<file path="src/rtl/maze_gen_dfs.sv">
// Randomised depth-first (recursive backtracker) maze generator for a WIDTH x HEIGHT grid.
// One carve or one stack pop per cycle; wall bitmaps are valid whenever busy is low.
module maze_gen_dfs #(
  parameter int unsigned WIDTH     = 15,
  parameter int unsigned HEIGHT    = 10,
  parameter logic [31:0] LFSR_TAPS = 32'h80200003
) (
  input  logic                         clk,
  input  logic                         rst,
  input  logic                         enable,
  input  logic [31:0]                  seed,
  output logic                         busy,
  output logic                         done,
  output logic [WIDTH*(HEIGHT+1)-1:0]  h_walls,
  output logic [(WIDTH+1)*HEIGHT-1:0]  v_walls
);

  localparam int unsigned N  = WIDTH * HEIGHT;
  localparam int unsigned CW = (N > 1) ? $clog2(N) : 1;
  localparam int unsigned XW = (WIDTH > 1) ? $clog2(WIDTH) : 1;
  localparam int unsigned YW = (HEIGHT > 1) ? $clog2(HEIGHT) : 1;
  localparam int unsigned SD = (N > 1) ? N - 1 : 1;
  localparam int unsigned HB = WIDTH * (HEIGHT + 1);
  localparam int unsigned VB = (WIDTH + 1) * HEIGHT;
  localparam int          W  = int'(WIDTH);
  localparam int          H  = int'(HEIGHT);

  typedef enum logic [1:0] {StIdle, StInit, StStep, StDone} state_e;

  state_e          state_q, state_d;
  logic [31:0]     lfsr_q, lfsr_d, lfsr_adv;
  logic [HB-1:0]   h_q, h_d;
  logic [VB-1:0]   v_q, v_d;
  logic [N-1:0]    vis_q, vis_d;
  logic [XW-1:0]   x_q, x_d;
  logic [YW-1:0]   y_q, y_d;
  logic [CW-1:0]   sp_q, sp_d;
  logic [CW-1:0]   stack_q [SD];
  logic            push;
  logic [CW-1:0]   cur_idx;
  logic [3:0]      nb;
  logic [1:0]      dir;
  int              ci;

  // Unvisited in-bounds neighbours and the LFSR-rotated first choice among them.
  always_comb begin
    logic [1:0] cand;
    int xi, yi;
    xi    = int'(x_q);
    yi    = int'(y_q);
    ci    = yi * W + xi;
    nb[0] = (yi > 0)     && !vis_q[(yi > 0)     ? ci - W : ci];
    nb[1] = (xi + 1 < W) && !vis_q[(xi + 1 < W) ? ci + 1 : ci];
    nb[2] = (yi + 1 < H) && !vis_q[(yi + 1 < H) ? ci + W : ci];
    nb[3] = (xi > 0)     && !vis_q[(xi > 0)     ? ci - 1 : ci];
    dir   = lfsr_q[1:0];
    cand  = lfsr_q[1:0];
    for (int k = 3; k >= 0; k--) begin
      cand = lfsr_q[1:0] + 2'(k);
      if (nb[cand]) dir = cand;
    end
    cur_idx = CW'(ci);
  end

  assign lfsr_adv = lfsr_q[0] ? ((lfsr_q >> 1) ^ LFSR_TAPS) : (lfsr_q >> 1);

  always_ff @(posedge clk) begin
    if (!rst) begin
      state_q <= StIdle;
      lfsr_q  <= 32'h1;
      h_q     <= '1;
      v_q     <= '1;
      vis_q   <= '0;
      x_q     <= '0;
      y_q     <= '0;
      sp_q    <= '0;
    end else begin
      state_q <= state_d;
      lfsr_q  <= lfsr_d;
      h_q     <= h_d;
      v_q     <= v_d;
      vis_q   <= vis_d;
      x_q     <= x_d;
      y_q     <= y_d;
      sp_q    <= sp_d;
    end
  end

  always_ff @(posedge clk) begin
    if (push) stack_q[sp_q] <= cur_idx;
  end

  // DONE lasts one cycle so that done can be decoded straight from the state.
  always_comb begin
    state_d = state_q;
    unique case (state_q)
      StIdle, StDone: state_d = enable ? StInit : StIdle;
      StInit:         state_d = StStep;
      StStep:         if (nb == 4'b0 && sp_q == '0) state_d = StDone;
      default:        state_d = StIdle;
    endcase
  end

  always_comb begin
    busy = (state_q == StInit) || (state_q == StStep);
    done = (state_q == StDone);
  end

  always_comb begin
    int pi;
    pi     = 0;
    lfsr_d = lfsr_q;
    h_d    = h_q;
    v_d    = v_q;
    vis_d  = vis_q;
    x_d    = x_q;
    y_d    = y_q;
    sp_d   = sp_q;
    push   = 1'b0;
    unique case (state_q)
      StIdle, StDone: begin
        if (enable) lfsr_d = (seed == 32'h0) ? 32'h1 : seed;
      end
      StInit: begin
        h_d      = '1;
        v_d      = '1;
        vis_d    = '0;
        vis_d[0] = 1'b1;
        x_d      = '0;
        y_d      = '0;
        sp_d     = '0;
      end
      StStep: begin
        lfsr_d = lfsr_adv;
        if (nb != 4'b0) begin
          push = 1'b1;
          sp_d = sp_q + 1'b1;
          unique case (dir)
            2'd0: begin h_d[ci] = 1'b0;         y_d = y_q - 1'b1; vis_d[ci - W] = 1'b1; end
            2'd1: begin v_d[ci + ci / W + 1] = 1'b0; x_d = x_q + 1'b1; vis_d[ci + 1] = 1'b1; end
            2'd2: begin h_d[ci + W] = 1'b0;     y_d = y_q + 1'b1; vis_d[ci + W] = 1'b1; end
            default: begin v_d[ci + ci / W] = 1'b0; x_d = x_q - 1'b1; vis_d[ci - 1] = 1'b1; end
          endcase
        end else if (sp_q != '0) begin
          sp_d = sp_q - 1'b1;
          pi   = int'(stack_q[sp_q - 1'b1]);
          x_d  = XW'(pi % W);
          y_d  = YW'(pi / W);
        end
      end
      default: ;
    endcase
  end

  assign h_walls = h_q;
  assign v_walls = v_q;

endmodule

</file>
<file path="config.mk">
export PLATFORM = ihp-sg13g2
export DESIGN_NAME = maze_gen_dfs
export DESIGN_NICKNAME = d
export VERILOG_FILES = /design/src/rtl/maze_gen_dfs.sv
export SDC_FILE = /design/constraint.sdc
export NUM_CORES = 2
export LEC_CHECK = 0
export ABC_AREA = 0
export BUFFER_PORTS_ARGS = -buffer_cell sg13g2_buf_2
export CORE_MARGIN = 24
export CORE_UTILIZATION = 45
export DETAILED_ROUTE_END_ITERATION = 7
export HOLD_SLACK_MARGIN = 0.1
export PLACE_DENSITY = 0.7
export SLEW_MARGIN = 40
export SYNTH_ARGS = -nofsm -noshare
export SYNTH_HDL_FRONTEND = slang
export SYNTH_SLANG_ARGS = --single-unit
</file>
<file path="constraint.sdc">
create_clock -name clk -period 4.1 [get_ports clk]
set_input_delay 0.205 -clock clk [delete_from_list [all_inputs] [get_ports clk]]
set_output_delay 0.205 -clock clk [all_outputs]
set_load 0.01 [all_outputs]
</file>
# --- Yosys cells after proc, flatten, opt, wreduce, memory -nomap -nowiden ---
# Memories as Yosys holds them, arrays and structs flattened.
# Index checks and enable logic that the tools add are counted.
totals:
  regBits: 525
  mem_bits_rw: 1192
  input_bits: 35
  output_inout_bits: 327
  wordCells: 191
  mem_count: 1
memory_table:
  columns: ["name", "depth", "word_bits", "read_ports", "rd_ports_with_merged_regs", "write_ports", "line", "rtl"]
  rows:
  - ["stack_q", 149, 8, 1, 0, 1, "38", "logic [CW-1:0] stack_q [SD];"]
op_classes:
  add_sub_neg: 18
  multipliers: 1
  div: 3
  order_cmp: 26
  eq_ne: 13
  mux: 73
  n_bitwise: 13
  n_reduce_logical: 35
op_table:
  columns: ["op", "count"]
  rows:
  - ["165-bit one-hot mux with 2 select lines", 2]
  - ["160-bit one-hot mux with 2 select lines", 2]
  - ["150-bit OR", 4]
  - ["150-bit one-hot mux with 3 select lines", 1]
  - ["165-bit bitwise AND", 2]
  - ["165-bit NOT", 2]
  - ["160-bit bitwise AND", 2]
  - ["160-bit NOT", 2]
  - ["150-bit one-hot mux with 2 select lines", 1]
  - ["32-bit 2-to-1 mux", 7]
  - ["32-bit by 10-bit less-than comparator with 1-bit output (second input constant)", 6]
  - ["165-bit 2-to-1 mux", 1]
  - ["160-bit 2-to-1 mux", 1]
  - ["150-bit 2-to-1 mux", 1]
  - ["32-bit by 1-bit >= comparator with 1-bit output (second input constant)", 2]
  - ["32-bit one-hot mux with 2 select lines", 1]
  - ["1-bit demux with 8-bit select", 7]
  - ["10-bit by 1-bit >= comparator with 1-bit output (second input constant)", 4]
  - ["10-bit by 32-bit adder with 32-bit output", 1]
  - ["32-bit by 2-bit adder with 32-bit output (second input constant)", 1]
  - ["1-bit binary-select mux with 8-bit select", 4]
  - ["32-bit by 5-bit divider with 32-bit output (second input constant)", 1]
  - ["9-bit by 5-bit divider with 32-bit output (second input constant)", 1]
  - ["32-bit logical NOT", 1]
  - ["other kinds (49)", 125]

# --- Depth between registers and ports, before layout ---
depth:
  depth_word: 20
  depth_mapped: 32
  mapped_depth_nobuf: 16

# --- Worst setup path after synthesis ---
# OpenSTA, ideal clock, no wires.
synth_timing:
  path_kind: "register to register"
  startpoint: "register x_q[2]"
  endpoint: "memory stack_q[53][1] (netlist bit)"
  setup_ps: 122
  arrival_ps: 3135
  t_required_ps: 3978
  path_slack_ps: 843
  stages_incl_launch_ff: 31
  path_buffers: 15
  period_less_slack_ps: 3257
  cell_sequence: "dfrbpq_1 > buf_16 > xor2_1 > buf_4 > or3_1 > buf_8 > nor2_2 > buf_8 > xnor2_1 > buf_4 > xnor2_1 > buf_8 > buf_8 > mux2_1 > mux2_1 > mux4_1 > a21o_1 > nand4_1 > buf_4 > and2_1 > buf_2 > o21ai_1 > buf_8 > buf_16 > nor3_2 > buf_8 > buf_16 > and2_1 > buf_4 > buf_16 > mux2_1"
synth_via:
  elab_chain_len: 13
  word_cells_on_any_way: 37
  cone_classes: "6 x add/sub; 2 x order compare; 20 x mux; 9 x reduce/logical"
synth_lines:
  columns: ["element", "line", "rtl"]
  rows:
  - ["start, declared", "35", "logic [XW-1:0] x_q, x_d;"]
  - ["start signal, assigned", "74", "x_q <= '0;"]
  - ["start signal, assigned", "83", "x_q <= x_d;"]
  - ["8-bit by 4-bit adder with 9-bit output or 4-bit by 1-bit adder with 5-bit output (tied branches)", "51, 53", null]
  - ["9-bit by 4-bit subtractor with 10-bit output (tied with other cells)", "52", "nb[0] = (yi > 0) && !vis_q[(yi > 0) ? ci - W : ci];"]
  - ["32-bit 2-to-1 mux, on equally long branches", null, null]
  - ["1-bit binary-select mux with 8-bit select, on equally long branches", null, null]
  - ["1-bit 2-to-1 mux, on equally long branches (2 in series)", null, null]
  - ["1-bit logical NOT, on equally long branches", null, null]
  - ["1-bit logical AND, on equally long branches", null, null]
  - ["4-bit nonzero test (*)", "135", "if (nb != 4'b0) begin"]
  - ["1-bit 2-to-1 mux (*)", "135", null]
  - ["1-bit 2-to-1 mux (*)", "120", "unique case (state_q)"]
  - ["1-bit 2-to-1 mux (*)", "90", "if (push) stack_q[sp_q] <= cur_idx;"]
  - ["1-bit 2-to-1 mux (not written as such) (*)", "90", null]
  - ["end, declared", "38", null]
# Mark *: on every way between the ends. The rest lies on a longest branch, timed or not. The select of a mux whose other input is x is not followed.

# --- Worst setup path in the final report ---
layout_timing:
  startpoint: "register y_q[3]"
  endpoint: "register vis_q[117]"
layout_via:
  elab_chain_len: 19
  word_cells_on_any_way: 78
  cone_classes: "6 x add/sub; 1 x mul; 10 x order compare; 3 x eq/ne; 39 x mux; 4 x bitwise; 15 x reduce/logical"
layout_lines:
  columns: ["element", "line", "rtl"]
  rows:
  - ["start, declared", "36", "logic [YW-1:0] y_q, y_d;"]
  - ["start signal, assigned", "84", "y_q <= y_d;"]
  - ["4-bit by 4-bit multiplier with 8-bit output", "51", "ci = yi * W + xi;"]
  - ["8-bit by 4-bit adder with 9-bit output", "51", null]
  - ["9-bit by 4-bit subtractor with 10-bit output (tied with other cells)", "52, 139", null]
  - ["32-bit 2-to-1 mux, on equally long branches", null, null]
  - ["1-bit binary-select mux with 8-bit select, on equally long branches", null, null]
  - ["1-bit 2-to-1 mux, on equally long branches (2 in series)", null, null]
  - ["1-bit logical NOT, on equally long branches", null, null]
  - ["1-bit logical AND, on equally long branches", null, null]
  - ["1-bit binary-select mux with 2-bit select", "60", "if (nb[cand]) dir = cand;"]
  - ["1-bit 2-to-1 mux (not written as such)", "60", null]
  - ["2-bit 2-to-1 mux (4 in series)", "60", null]
  - ["2-bit equality test (tied with other cells)", "138", "unique case (dir)"]
  - ["150-bit one-hot mux with 3 select lines", "138", null]
  - ["150-bit 2-to-1 mux", "135", null]
  - ["150-bit one-hot mux with 2 select lines", "120", null]
  - ["end signal, assigned", "82", "vis_q <= vis_d;"]
  - ["end, declared", "34", "logic [N-1:0] vis_q, vis_d;"]
# Parallel ways exist; a longest one is shown, timed or not. The select of a mux whose other input is x is not followed.
# A chain may end at the register's enable or synchronous reset.

==> results_dict.tcl <==
set metrics [dict create \
    p_comb_frac 0.194 \
    yosysMostFrequentCell "nand2_1" \
    pwr-share-seq 0.485 \
    grt_antenna_before_repair 1 \
    grt_pass1_wl_mm 608 \
    cp.arrival_ns 4.37 \
    p_total_uw 46300 \
    n_antenna_cell 0 \
    grt_pass1_vias 75500 \
    rsz0062_at_grt "yes" \
    synthFlopType "dfrbpq_1" \
    hpwl_mm 327 \
    layout_worst_path_cycle_share 0.989 \
    endpoint "vis_q[117]$_SDFFE_PN0P_" \
    num_tap_cells 0 \
    cellPowerDensity_mw_per_mm2 230 \
    crit_type "reg2reg" \
    syn_avg_cell_area_um2 19.3 \
    synth-seq-cells 1717 \
    regToRegSetupSlack_ns 0.04 \
    drive_gt1_frac 0.110 \
    timing.rr.end "vis_q[117]$_SDFFE_PN0P_" \
    ys_top_cells_by_count "nand2_1, dfrbpq_1, o21ai_1" \
    avgViaCountPerCell 6.58 \
    whs_ns 0.281 \
    num_io_pins 362 \
    synth_top_area_share 0.476 \
    yosysSeqAreaShare 0.476 \
    worst_slew_pin_slew_ns 1.05 \
    synth.cell_area_mm2 0.177 \
    final.setup.worst_slack_ns 0.0439 \
    drt-wirelength-per-cell_um 36.2 \
    ys_top_cells_by_area "dfrbpq_1, mux4_1, o21ai_1, nand2_1, mux2_1" \
    place_congestion 0.560 \
    grt_max_degree 17 \
    swShare 0.204 \
    drv_fanout 1 \
    critical-path-slowest-cell "mux4_1" \
    slowest_delay_ns 0.27 \
    start_util 0.452 \
    p_clk_frac 0.322 \
    period_minus_slack_ns 4.06 \
    reg2reg_from "y_q[3]$_SDFFE_PN0P_" \
    place_ws_ns -0.351 \
    drv_slew 0 \
    tns_ns 0 \
    p_sw_uw 9440 \
    total_leakage_power_uw 13.1 \
    fp.coreArea_mm2 0.391 \
    cts_tree "done" \
    grtUsageTotal 0.115 \
    clk_pin_slew_ns 0.03 \
    drt.antenna.violating_nets 0 \
    cp_cell_sequence "buf_2, buf_2, nor2_1, nor3_1, or3_1, and2_1, buf_8, buf_2, buf_8, mux4_1, mux4_1, a221oi_1, a221oi_1, and2_1, buf_1, nor3_1, nor4_2, buf_2, and2_1, buf_8, buf_4, buf_4, mux4_1, o21ai_1" \
    setup.worst_path.start "y_q[3]$_SDFFE_PN0P_" \
    cts_buffers 265 \
    cts_root_buf "buf_16" \
    die_area_mm2 0.455 \
    hold_viol 0 \
    status "complete, but fails checks" \
    areaGrowthSynthToFinish_pct 13.8 \
    finalSetupViolCount 0 \
    syn_inst 9143 \
    cap_violations 0 \
    via_count 76600 \
    crit_top_cell "buf_2" \
    die_x_um 675 \
    yosysWarningCount 1 \
    clockBufferDepth 4 \
    startpoint_type "flop" \
    synth_top_cell_by_area "dfrbpq_1" \
    nNetsFinal 11700 \
    slew_headroom 0.580 \
    end_kind "flop" \
    critical_path.max_fanout 8 \
    die_h_um 675 \
    drt_wl_total_mm 421 \
    clock_sink_count 1717 \
    htreeDepth 5 \
    drcViolationCount 0 \
    num-fill-cells 20900 \
    portBuffers 361 \
    power.internal_uw 36900 \
    ys_types 41 \
    reg2reg_depth 24 \
    cp_data_required_time_ns 4.42 \
    vdd_drop_max_uv 13200 \
    core.rowCount 165 \
    detail_route.iter0.violations 5384 \
    clk_latency_ns 0.48 \
    fmax_mhz 247 \
    fin_skew_ns 0.0461 \
    drt_pass1_iterations 7 \
    violations "fanout limit" \
    hp-class "reg2reg" \
    grt_overflow_total 0 \
]
-- layout by cell type, fill, tap and decap left out, drive strengths merged --
master       Yosys  layout
o21ai         1570    1570
and2            92      92
nand2         1905    1905
dlygate4sd3      0      35
buf           1360    2099
a221oi          77      77
a22oi           66      66
dfrbpq        1717    1717
a21o            54      54
nor2b           39      39
a21oi          293     293
tiehi            1    1717
and4            10      10
nor3            81      81
xor2             7       7
xnor2           39      39
or4              8       8
nand4           35      35
or3             18      18
and3            19      19
mux2           571     571
or2             31      31
nor2           293     293
inv            112     115
nand2b          46      46
mux4           578     578
nand3           72      72
nand3b          13      13
nor4            36      36
-- registers in the layout, summed over array words and instances, names as in the netlist --
register	count
stack_q	1192
h_walls	165
v_walls	160
vis_q	150
lfsr_q	32
sp_q	8
x_q	4
y_q	4
state_q	2
-- routing by layer --
layer / up-vias / global-route usage / wire length, µm
Metal3: 3262 / 0.190 / 191000
Metal2: 36400 / 0.268 / 203000
Metal4: 129 / 0.00674 / 25900
Metal5: - / 0.000967 / 1590
Metal1: 36800 / - / -
-- kinds of logic (layout without fill, tap and decap cells) --
logic type      after synthesis  after routing  synth area share
xor+xnor                     46             46           0.00378
mux                        1149           1149             0.183
other cells                   1           1717         0.0000411
buf+inv                    1472           2249             0.106
compound gates             2060           2060             0.110
simple gates               2698           2698             0.121
flops                      1717           1717             0.476
-- through the flow --
| stage | instance area (µm²) | cells | utilization |
|---|---|---|---|
| detailed placement | 187000 | 11300 | 0.479 |
| CTS | 200000 | 11600 | 0.513 |
| floorplan | 189000 | 10900 | - |
| global route | 201000 | 11600 | 0.515 |
| global placement | 187000 | 11300 | 0.479 |
| finish | 201000 | 11600 | 0.515 |
-- power by group through the flow --
stage,Clock [µW],Sequential [µW],Combinational [µW]
3_5_place_dp,0,22600,8630
4_1_cts,14900,22400,8700
6_report,14900,22400,8980
2_1_floorplan,0,22600,7260
3_3_place_gp,0,22600,8530
5_1_grt,15500,22400,9310
-- worst min-delay path by stage --
stage,startpoint,endpoint,slack [ns],cells past startpoint
detailed placement,stack_q[4][1]$_DFFE_PP_,stack_q[4][1]$_DFFE_PP_,0.28,2
floorplan,stack_q[13][1]$_DFFE_PP_,stack_q[13][1]$_DFFE_PP_,0.26,2
global placement,stack_q[84][2]$_DFFE_PP_,stack_q[84][2]$_DFFE_PP_,0.27,2
CTS,seed[23],lfsr_q[23]$_SDFFE_PN0P_,0.16,6
finish,stack_q[46][2]$_DFFE_PP_,stack_q[46][2]$_DFFE_PP_,0.28,2
global route,seed[16],lfsr_q[16]$_SDFFE_PN0P_,0.21,6
-- worst max-delay path: cells and delay by family (launching register included) --
family	cells	cell delay (ns)
buffers and inverters	10	1.39
AND/OR/NAND/NOR	8	1.21
multiplexers	3	0.63
AO/OA/AOI/OAI	3	0.44
flip-flops	1	0.24
-- layout make-up --
cell class,count,area [µm²],share of cell area
multi-input combinational,5953,73900,0.368
timing repair buffer,1860,17500,0.0872
tie,1717,12500,0.0620
sequential,1717,84100,0.418
clock inverter,3,20.0,0.0000993
inverter,112,626,0.00311
clock buffer,274,12400,0.0618
-- what timing repair did --
item / 4_1_cts / 5_1_grt
endpoints found under the setup margin: 682 / 1118
gates cloned: 0 / 0
hold buffers: 35 / 0
setup buffers: 10 / 51
pin swaps: 6 / 37
endpoints found under the hold margin: 39 / 0
resized for setup: 4 / 73
Note: power is estimated with default switching activity, not from simulation.
